[config.mk]
export PLATFORM = asap7
export DESIGN_NAME = tcam_flat
export DESIGN_NICKNAME = d
export VERILOG_FILES = /design/src/rtl/tcam_if.sv /design/src/rtl/tcam.sv /design/src/flat_wrapper.sv
export SDC_FILE = /design/constraint.sdc
export NUM_CORES = 2
export LEC_CHECK = 0
export ABC_AREA = 1
export BUFFER_PORTS_ARGS = -buffer_cell BUFx2_ASAP7_75t_R
export CORE_ASPECT_RATIO = 0.8
export CORE_MARGIN = 1
export CORE_UTILIZATION = 38
export CORNER = BC
export CTS_CLUSTER_DIAMETER = 30
export DETAILED_ROUTE_END_ITERATION = 16
export PLACE_DENSITY = 0.56
export SLEW_MARGIN = 20
export SYNTH_ARGS = -nofsm -noshare
export SYNTH_HDL_FRONTEND = slang
export SYNTH_SLANG_ARGS = --single-unit
[constraint.sdc]
# times in ps, capacitances in fF
create_clock -name clk -period 1130 [get_ports clk]
set_input_delay 282.5 -clock clk [delete_from_list [all_inputs] [get_ports clk]]
set_output_delay 282.5 -clock clk [all_outputs]
set_load 1 [all_outputs]
[src/rtl/tcam_if.sv]
// tcam_if: lookup/write bus of the route TCAM.
//   addr_in     : on write {if_idx[3:0], netmask, prefix}; on lookup the low WIDTH bits are the address
//   wr_en       : 1 = write entry, 0 = lookup
//   wr_index    : entry slot to write
//   addr_out    : network (prefix & netmask) of the matched entry
//   if_idx      : egress interface of the matched entry
//   prefix_size : popcount of the matched netmask
//   valid       : the last lookup matched an entry
// master drives requests (the forwarding path); slave is the TCAM.
interface tcam_if #(
    parameter int WIDTH = 32
);
    logic [2*WIDTH+3:0] addr_in;
    logic               wr_en;
    logic [7:0]         wr_index;
    logic [WIDTH-1:0]   addr_out;
    logic [3:0]         if_idx;
    logic [7:0]         prefix_size;
    logic               valid;

    modport master (
        output addr_in, wr_en, wr_index,
        input  addr_out, if_idx, prefix_size, valid
    );

    modport slave (
        input  addr_in, wr_en, wr_index,
        output addr_out, if_idx, prefix_size, valid
    );
endinterface

[src/rtl/tcam.sv]
// tcam: brute-force ternary CAM for IPv4 longest-prefix-match route lookup.
// Every stored entry is compared against the lookup address in parallel; the
// match with the most netmask 1-bits wins (lowest index on a tie) and is
// registered onto the bus one clock later.
// Ports:
//   clk : system clock, rising edge
//   rst : synchronous active-high reset (clears table and outputs)
//   bus : tcam_if slave modport (write/lookup request, registered result)
module tcam #(
    parameter int WIDTH = 32,
    parameter int SIZE  = 8
) (
    input  logic  clk,
    input  logic  rst,
    tcam_if.slave bus
);

    localparam int         IDX_W    = (SIZE > 1) ? $clog2(SIZE) : 1;
    localparam logic [8:0] SIZE_LIM = 9'(SIZE);

    // Route table. Popcount of each mask is stored at write time so the
    // lookup path only has to compare precomputed lengths.
    logic [WIDTH-1:0] prefix_q [SIZE];
    logic [WIDTH-1:0] mask_q   [SIZE];
    logic [3:0]       if_q     [SIZE];
    logic [7:0]       pcnt_q   [SIZE];
    logic [SIZE-1:0]  vld_q;

    logic [WIDTH-1:0] wr_prefix;
    logic [WIDTH-1:0] wr_mask;
    logic [3:0]       wr_if;
    logic [WIDTH-1:0] look_addr;
    logic             wr_hit;
    logic [IDX_W-1:0] wr_slot;

    logic             best_hit;
    logic [WIDTH-1:0] best_addr;
    logic [3:0]       best_if;
    logic [7:0]       best_pcnt;

    function automatic logic [7:0] popcount(input logic [WIDTH-1:0] v);
        logic [7:0] n;
        n = '0;
        for (int i = 0; i < WIDTH; i++) begin
            n = n + 8'(v[i]);
        end
        return n;
    endfunction

    assign wr_prefix = bus.addr_in[WIDTH-1:0];
    assign wr_mask   = bus.addr_in[2*WIDTH-1:WIDTH];
    assign wr_if     = bus.addr_in[2*WIDTH+3:2*WIDTH];
    assign look_addr = bus.addr_in[WIDTH-1:0];
    // Out-of-range slots are dropped rather than aliased onto a low slot.
    assign wr_hit    = ({1'b0, bus.wr_index} < SIZE_LIM);
    assign wr_slot   = bus.wr_index[IDX_W-1:0];

    // Priority search: scanning upward and replacing only on a strictly
    // longer prefix leaves the lowest index in place on a tie.
    always_comb begin
        // NOTE: every output of this block gets a default before the loop;
        // a path that skips an assignment would infer a latch.
        best_hit  = 1'b0;
        best_addr = '0;
        best_if   = '0;
        best_pcnt = '0;
        for (int i = 0; i < SIZE; i++) begin
            // NOTE: blocking assignments here are intentional -- later
            // iterations must see the running best from earlier ones.
            if (vld_q[i] && (((look_addr ^ prefix_q[i]) & mask_q[i]) == '0) &&
                (!best_hit || (pcnt_q[i] > best_pcnt))) begin
                best_hit  = 1'b1;
                best_addr = prefix_q[i] & mask_q[i];
                best_if   = if_q[i];
                best_pcnt = pcnt_q[i];
            end
        end
    end

    // Table update. if_idx 4'hF is the delete code: the slot is still loaded
    // but its valid flag is cleared.
    always_ff @(posedge clk) begin
        if (rst) begin
            vld_q <= '0;
            // NOTE: the table contents themselves are cleared on reset, not
            // only the valid flags, so no stale route survives a reset.
            for (int i = 0; i < SIZE; i++) begin
                prefix_q[i] <= '0;
                mask_q[i]   <= '0;
                if_q[i]     <= '0;
                pcnt_q[i]   <= '0;
            end
        end else if (bus.wr_en && wr_hit) begin
            // NOTE: sequential state uses non-blocking assignments so every
            // flop samples pre-edge values.
            prefix_q[wr_slot] <= wr_prefix;
            mask_q[wr_slot]   <= wr_mask;
            if_q[wr_slot]     <= wr_if;
            pcnt_q[wr_slot]   <= popcount(wr_mask);
            vld_q[wr_slot]    <= (wr_if != 4'hF);
        end
    end

    // Result register. A write cycle performs no lookup: valid drops and
    // the remaining result fields hold their previous values.
    always_ff @(posedge clk) begin
        if (rst) begin
            bus.valid       <= 1'b0;
            bus.addr_out    <= '0;
            bus.if_idx      <= '0;
            bus.prefix_size <= '0;
        end else if (bus.wr_en) begin
            bus.valid       <= 1'b0;
        end else begin
            bus.valid       <= best_hit;
            bus.addr_out    <= best_addr;
            bus.if_idx      <= best_if;
            bus.prefix_size <= best_pcnt;
        end
    end

endmodule

[src/flat_wrapper.sv]
// flat-port wrapper written by rule: the top's interface ports become plain ports
module tcam_flat 
#(
    parameter int WIDTH = 32,
    parameter int SIZE  = 8
)
  (clk, rst, bus_addr_in, bus_wr_en, bus_wr_index, bus_addr_out, bus_if_idx, bus_prefix_size, bus_valid);
  tcam_if #(.WIDTH(WIDTH)) bus_i ();
  input  logic clk;
  input  logic rst;
  input wire logic [$bits(bus_i.addr_in)-1:0] bus_addr_in;
  input wire logic [$bits(bus_i.wr_en)-1:0] bus_wr_en;
  input wire logic [$bits(bus_i.wr_index)-1:0] bus_wr_index;
  output wire logic [$bits(bus_i.addr_out)-1:0] bus_addr_out;
  output wire logic [$bits(bus_i.if_idx)-1:0] bus_if_idx;
  output wire logic [$bits(bus_i.prefix_size)-1:0] bus_prefix_size;
  output wire logic [$bits(bus_i.valid)-1:0] bus_valid;
  assign bus_i.addr_in = bus_addr_in;
  assign bus_i.wr_en = bus_wr_en;
  assign bus_i.wr_index = bus_wr_index;
  assign bus_addr_out = bus_i.addr_out;
  assign bus_if_idx = bus_i.if_idx;
  assign bus_prefix_size = bus_i.prefix_size;
  assign bus_valid = bus_i.valid;
  tcam #(.WIDTH(WIDTH), .SIZE(SIZE)) u_core (.clk(clk), .rst(rst), .bus(bus_i));
endmodule
=== After elaboration in Yosys (flattened, before gate mapping) ===
Memory sizes are Yosys's and may differ from the RTL's.
Index checks and enable logic that the tools add are counted.

* Register bits: 53
* RAM bits: 608
* Input port bits: 79
* Output and inout bits: 45
* Word-level logic and storage cells: 171
* Memories kept: 4

{| class="wikitable"
|+ Memory list
! memory !! words !! bits a word !! read ports !! clocked after Yosys merged registers in !! wr ports !! line !! text
|-
| u_core.mask_q || 8 || 32 || 8 || 0 || 8 || tcam.sv:24 || <nowiki>logic [WIDTH-1:0] mask_q [SIZE];</nowiki>
|-
| u_core.prefix_q || 8 || 32 || 8 || 0 || 8 || tcam.sv:23 || <nowiki>logic [WIDTH-1:0] prefix_q [SIZE];</nowiki>
|-
| u_core.pcnt_q || 8 || 8 || 8 || 0 || 8 || tcam.sv:26 || <nowiki>logic [7:0] pcnt_q [SIZE];</nowiki>
|-
| u_core.if_q || 8 || 4 || 8 || 0 || 8 || tcam.sv:25 || <nowiki>logic [3:0] if_q [SIZE];</nowiki>
|}

* $add $sub $neg: 31
* $lt $le $gt $ge: 10
* Eq/ne operators: 1
* Mux-type cells: 52
* Bitwise operators: 24
* Reduce and logical (&&, ||, !) cells: 44

{| class="wikitable"
|+ Operators by type and width
! operator !! count
|-
| bitwise AND 32 bit || 16
|-
| two-way mux 32 bit || 10
|-
| logical NOT 32 bit || 8
|-
| XOR 32 bit || 8
|-
| adder 8 x 1 -> 8 bit || 30
|-
| two-way mux 8 bit || 9
|-
| OR reduction 32 bit || 2
|-
| greater-than comparator 8 bit || 7
|-
| two-way mux 4 bit || 9
|-
| two-way mux 1 bit || 18
|-
| logical AND 1 bit || 17
|-
| two-way mux 3 bit || 4
|-
| bitwise mux 8 bit || 1
|-
| < comparator 8 x 4 -> 1 bit (second input constant) || 1
|-
| OR reduction 8 bit || 1
|-
| logical NOT 1 bit || 7
|-
| logical OR 1 bit || 7
|-
| < comparator 3 x 4 -> 1 bit (second input constant) || 1
|-
| != test 4 bit (second input constant) || 1
|-
| OR reduction 4 bit || 1
|-
| demux 1 bit (select 3 bit) || 1
|-
| >= comparator 3 x 1 -> 1 bit (second input constant) || 1
|-
| adder 1 x 1 -> 2 bit || 1
|-
| OR reduction 2 bit || 1
|}

=== Depth between registers and ports, before layout ===
An unclocked memory read counts as a cell.

* Depth in word-level cells: 34
* Depth in mapped cells: 58
* Mapped depth without buffers: 54

=== Least setup slack after synthesis ===
No wires, ideal clock.

* Kind: input to register
* Start: in bus_addr_in[10]
* End: reg, netlist name u_core.bus.addr_out[10]
* Setup time: 15.0 ps
* Arrival: 1097.0 ps
* Data required time: 1115.0 ps
* Path slack: 18.0 ps
* Stages: 51
* Path buffers: 7
* Cells stage by stage: BUFx3 > XOR2x2 > NOR2x2 > NOR2x1 > NAND2x1 > NOR2x2 > NAND3x2 > OAI21x1 > AND2x2 > OAI21x1 > AOI21x1 > NOR2x1 > NAND2x1 > AOI21x1 > NOR2x1 > NAND2x1 > OAI21x1 > BUFx6f > [15 not listed] > OAI21x1 > AOI21x1 > BUFx6f > NOR3x1 > OAI21x1 > NAND2x1 > AOI21x1 > OAI21x1 > NAND2x2 > INVx2 > BUFx6f > AO21x1 > OAI21x1 > AOI21x1 > OAI21x1 > BUFx6f > AOI21x1 > OAI21x1

* Cells in the longest elaborated chain, start to end: 33
* Elaborated cells between the ends (all ways): 82
* Classes of those cells: order compare: 7; mux: 22; bitwise: 16; reduce/logical: 37

{| class="wikitable"
|+ Ends and longest elaborated chain
! element !! line !! text
|-
| from (decl) || flat_wrapper.sv:11 || <nowiki>input wire logic [$bits(bus_i.addr_in)-1:0] bus_addr_in;</nowiki>
|-
| XOR 32 bit || tcam.sv:70 || <nowiki>if (vld_q[i] && (((look_addr ^ prefix_q[i]) & mask_q[i]) == '0) &&</nowiki>
|-
| bitwise AND 32 bit || tcam.sv:70 ||
|-
| logical NOT 32 bit || tcam.sv:70 ||
|-
| logical AND 1 bit || tcam.sv:70 ||
|-
| two-way mux 8 bit or two-way mux 1 bit (tied branches) || tcam.sv:70 ||
|-
| greater-than comparator 8 bit or logical NOT 1 bit (tied branches) || tcam.sv:71 || <nowiki>(!best_hit || (pcnt_q[i] > best_pcnt))) begin</nowiki>
|-
| logical OR 1 bit || tcam.sv:71 ||
|-
| logical AND 1 bit || tcam.sv:70 ||
|-
| [17 not listed] || - ||
|-
| greater-than comparator 8 bit or logical NOT 1 bit (tied branches) || tcam.sv:71 ||
|-
| logical OR 1 bit || tcam.sv:71 ||
|-
| logical AND 1 bit || tcam.sv:70 ||
|-
| two-way mux 8 bit or two-way mux 1 bit (tied branches) || tcam.sv:70 ||
|-
| greater-than comparator 8 bit or logical NOT 1 bit (tied branches) || tcam.sv:71 ||
|-
| logical OR 1 bit || tcam.sv:71 ||
|-
| logical AND 1 bit || tcam.sv:70 ||
|-
| two-way mux 32 bit (*) || tcam.sv:70 ||
|}

Every way passes the cells marked *; elsewhere a longest branch is shown, timed or not.
A chain may end at the register's enable or synchronous reset.

=== Final worst setup path ===
* Start: in bus_addr_in[27]
* End: reg, netlist name u_core.bus.addr_out[9]

* Cells in the longest elaborated chain, start to end: 33
* Elaborated cells between the ends (all ways): 82
* Classes of those cells: order compare: 7; mux: 22; bitwise: 16; reduce/logical: 37

{| class="wikitable"
|+ Ends and longest elaborated chain
! element !! line
|-
| XOR 32 bit || tcam.sv:70
|-
| bitwise AND 32 bit || tcam.sv:70
|-
| logical NOT 32 bit || tcam.sv:70
|-
| logical AND 1 bit || tcam.sv:70
|-
| two-way mux 8 bit or two-way mux 1 bit (tied branches) || tcam.sv:70
|-
| greater-than comparator 8 bit or logical NOT 1 bit (tied branches) || tcam.sv:71
|-
| logical OR 1 bit || tcam.sv:71
|-
| logical AND 1 bit || tcam.sv:70
|-
| [17 not listed] || -
|-
| greater-than comparator 8 bit or logical NOT 1 bit (tied branches) || tcam.sv:71
|-
| logical OR 1 bit || tcam.sv:71
|-
| logical AND 1 bit || tcam.sv:70
|-
| two-way mux 8 bit or two-way mux 1 bit (tied branches) || tcam.sv:70
|-
| greater-than comparator 8 bit or logical NOT 1 bit (tied branches) || tcam.sv:71
|-
| logical OR 1 bit || tcam.sv:71
|-
| logical AND 1 bit || tcam.sv:70
|-
| two-way mux 32 bit (*) || tcam.sv:70
|}

Marks and branches as above.

==> metrics.md <==
| Metric | Value |
|---|---|
| Status | `finished, final reports clean` |
| Clock slew at reported path FFs | `14 ps` |
| Via density | `8.82` |
| Post-synthesis async set-or-reset flop share | `0` |
| Power Dens Cells | `3310 mW/mm2` |
| Final hold viol count | `0` |
| Top sig layer | `M6` |
| Crit-path max FO | `15` |
| Clk sinks | `643` |
| Minimum clock period after layout | `1096 ps` |
| Share of layout cells above drive strength 1 | `0.190` |
| Crit-path most repeated cell | `AOI21x1` |
| DP Wirelength | `13100 um` |
| Initial DRC Count | `854` |
| Hold_buf cts | `0` |
| XOR/XNOR Fraction of Synth Area | `0.0106` |
| Crit path max-delay family | `compound AO/OA/AOI/OAI gates` |
| DR DRC count | `0` |
| Largest family of logic cells by synthesized area | `compound AO/OA/AOI/OAI gates` |
| Largest net degree at the start of global routing | `76` |
| Top cells by area, synth | `DFFHQNx1 (34%), AO22x1 (14%), AO21x1 (9.5%)` |
| Design Area, Final | `581 um2` |
| Leak pwr | `397 nW` |
| Critical path class | `in2reg` |
| Final Slew Violations | `0` |
| Detailed-route via count | `43.6k` |
| Num rows | `125` |
| Drt total wl | `18500 um` |
| CTS Buf Count | `36` |
| Top post-synthesis cells by count | `INVx1 (797), DFFHQNx1 (643), AO22x1 (601)` |
| Wire per inst | `3.75 um` |
| Area leader, netlist | `DFFHQNx1` |
| Buf/Inv on CP | `11` |
| Reg2Reg Launch Point | `u_core.prefix_q[0][16]$_SDFFCE_PN0P_` |
| Placed cell area | `564 um2` |
| Seq/Total Area, Yosys | `0.343` |
| First-pass GRT wire length | `25300 um` |
| Worst setup EP type | `flop` |
| Crit path from | `bus_addr_in[27]` |
| Wl on M2 | `7200 um` |
| Worst slew pin tran | `260 ps` |
| Most common cell in the synthesized netlist | `INVx1` |
| Global Route Usage Sum | `0.134` |
| CP max stage delay | `28 ps` |
| WL M4 | `2840 um` |
| Root Buffer | `BUFx8` |
| Max_cap viols | `0` |
| Share of the synthesized area in the top cell type | `0.343` |
| Compound-cell area share of the yosys netlist | `0.372` |
| CTS Buffer Depth | `3` |
| Drt pass-1 iters | `5` |
| Post-placement setup slack | `-34.7 ps` |
| Placeable Area | `0.00143 mm2` |
| Placed cell count | `4872` |
| WP data arrival | `1159 ps` |
| Ant diodes | `0` |
| Worst hold start | `u_core.if_q[1][3]$_SDFFCE_PN0P_` |
| Clock latency on the worst-skew pair | `79 ps` |
| Ys flop type | `DFFHQNx1` |
| Unrepaired setup endpoints after global routing | `no` |
| Netlist cell types | `48` |
| Worst path required time | `1193 ps` |
| Total global routing overflow | `0` |
| Routability cong. | `0.659` |
| ANT nets after route | `0` |
| Die footprint | `0.00159 mm2` |
| Final clock skew | `10.6 ps` |
| Final TNS setup | `0 ps` |
| Mapped cell area | `547 um2` |
| M3 Routed Length | `8070 um` |
| # nets final | `4708` |
| Period utilization | `0.970` |
| Chip height | `35.9 um` |
| Worst hold path class | `reg2reg` |
| Initial core utilization | `0.382` |
| Slowest cell on crit path | `BUFx3` |
| Post-Layout Cell Count | `4942` |
| I/O pins | `124` |
| Adder-cell share of the synthesized area | `0.00971` |
| Fmax | `0.912 GHz` |
| Final Setup Violations | `0` |
| Post-synthesis simple-gate area fraction | `0.153` |
| Total power | `1.92 mW` |
| Slew Limit Headroom | `0.188` |
| YS warnings | `1` |
| Yosys reg bits | `643` |
| P&R area growth vs syn | `6.39%` |
| Mean Syn Cell Area | `0.122 um2` |
| Final worst setup slack | `33.8 ps` |
| VDD IR max | `3.84 mV` |
| Vias in the first global route | `35.5k` |
| Crit path launch type | `primary input` |
| Gate Count Post-Synth | `4472` |
| Die width | `44.4 um` |
| Port-buffer cells | `121` |
| # H-tree levels | `2` |
| CTS tree | `built` |
-- per-layer routing --
layer  track usage  vias to the layer above
M3           0.244                     3250
M5          0.0174                       14
M1               -                    15500
M2           0.333                    24500
M6               0                        0
M4          0.0657                      293
M7               0                        -
-- worst register-to-register path: cells and delay by family, from the launching register on --
family	cells	stage delay [ps]
buffers and inverters	10	221
AOI/OAI and AO/OA	25	392
DFF	1	45
and+or+nand+nor	19	254
-- where the power goes --
part / leakage, nW / internal (mW) / switching, mW / total [mW]
Sequential: 106 / 0.859 / 0.00176 / 0.861
Combinational: 275 / 0.0891 / 0.248 / 0.337
Clock: 15.9 / 0.385 / 0.339 / 0.724
Total: 397 / 1.33 / 0.588 / 1.92
-- cells in the final DEF (no fill, tap or decap), types with 22 or more instances in the layout --
master      n
NAND3x1    47
AND3x1     62
AND2x2     85
NOR2x1    163
AND4x1     89
NOR3x1     44
OA21x2    265
BUFx2     123
DFFHQNx1  643
BUFx6f     22
BUFx16f    33
INVx1     797
OAI21x1   223
NAND2x1   215
AO21x1    596
AND5x1     64
BUFx3     244
AOI21x1   150
AO22x1    601
FAx1       26
-- flip-flops by register name, summed over array words and instances (netlist names) --
| register | flops |
|---|---|
| u_core.if_q | 32 |
| u_core.bus.prefix_size | 6 |
| u_core.bus.valid | 1 |
| u_core.pcnt_q | 48 |
| u_core.prefix_q | 256 |
| u_core.mask_q | 256 |
| u_core.bus.addr_out | 32 |
| u_core.bus.if_idx | 4 |
| u_core.vld_q | 8 |
-- what timing repair did --
item                                    CTS  global route
gates resized for setup                   0             1
endpoints found under the setup margin    0            13
setup buffers                             0             4
-- cell families (layout without fill, tap and decap cells) --
family,after synthesis,after routing
AOI/OAI and AO/OA,1848,1848
buffers and inverters,1108,1264
other,1,2
and+or+nand+nor,811,811
xor gates and xnor gates,35,35
DFF,643,643
adders and majority gates,26,26
-- worst paths after layout --
path / end / slack, ps / depth (start not counted)
min reg2reg: u_core.if_q[1][3]$_SDFFCE_PN0P_ / 46 / 2
max: u_core.bus.addr_out[9]$_SDFFE_PP0N_ / 34 / 54
min: u_core.if_q[1][3]$_SDFFCE_PN0P_ / 46 / 2
max reg2reg: u_core.bus.addr_out[9]$_SDFFE_PP0N_ / 205 / 54
-- through the flow --
| step | util | hold slack, ps |
|---|---|---|
| after detailed placement | 0.395 | 45.6 |
| after floorplan | - | 44.3 |
| after CTS | 0.406 | 46.3 |
| after global placement | 0.395 | 45.9 |
| final | 0.407 | 46.4 |
| after global routing | 0.407 | 47.1 |
-- layout make-up --
cell class                      count  area [um2]
Clock buffer                       52        15.0
Clock inverter                     12        1.47
Fill cell                        7105         847
Inverter                          811        35.9
Multi-Input combinational cell   2720         298
Sequential cell                   643         187
Tap cell                          313        9.13
Tie cell                            2      0.0875
Timing Repair Buffer              389        34.0
Power figures use the tool's default switching activity.
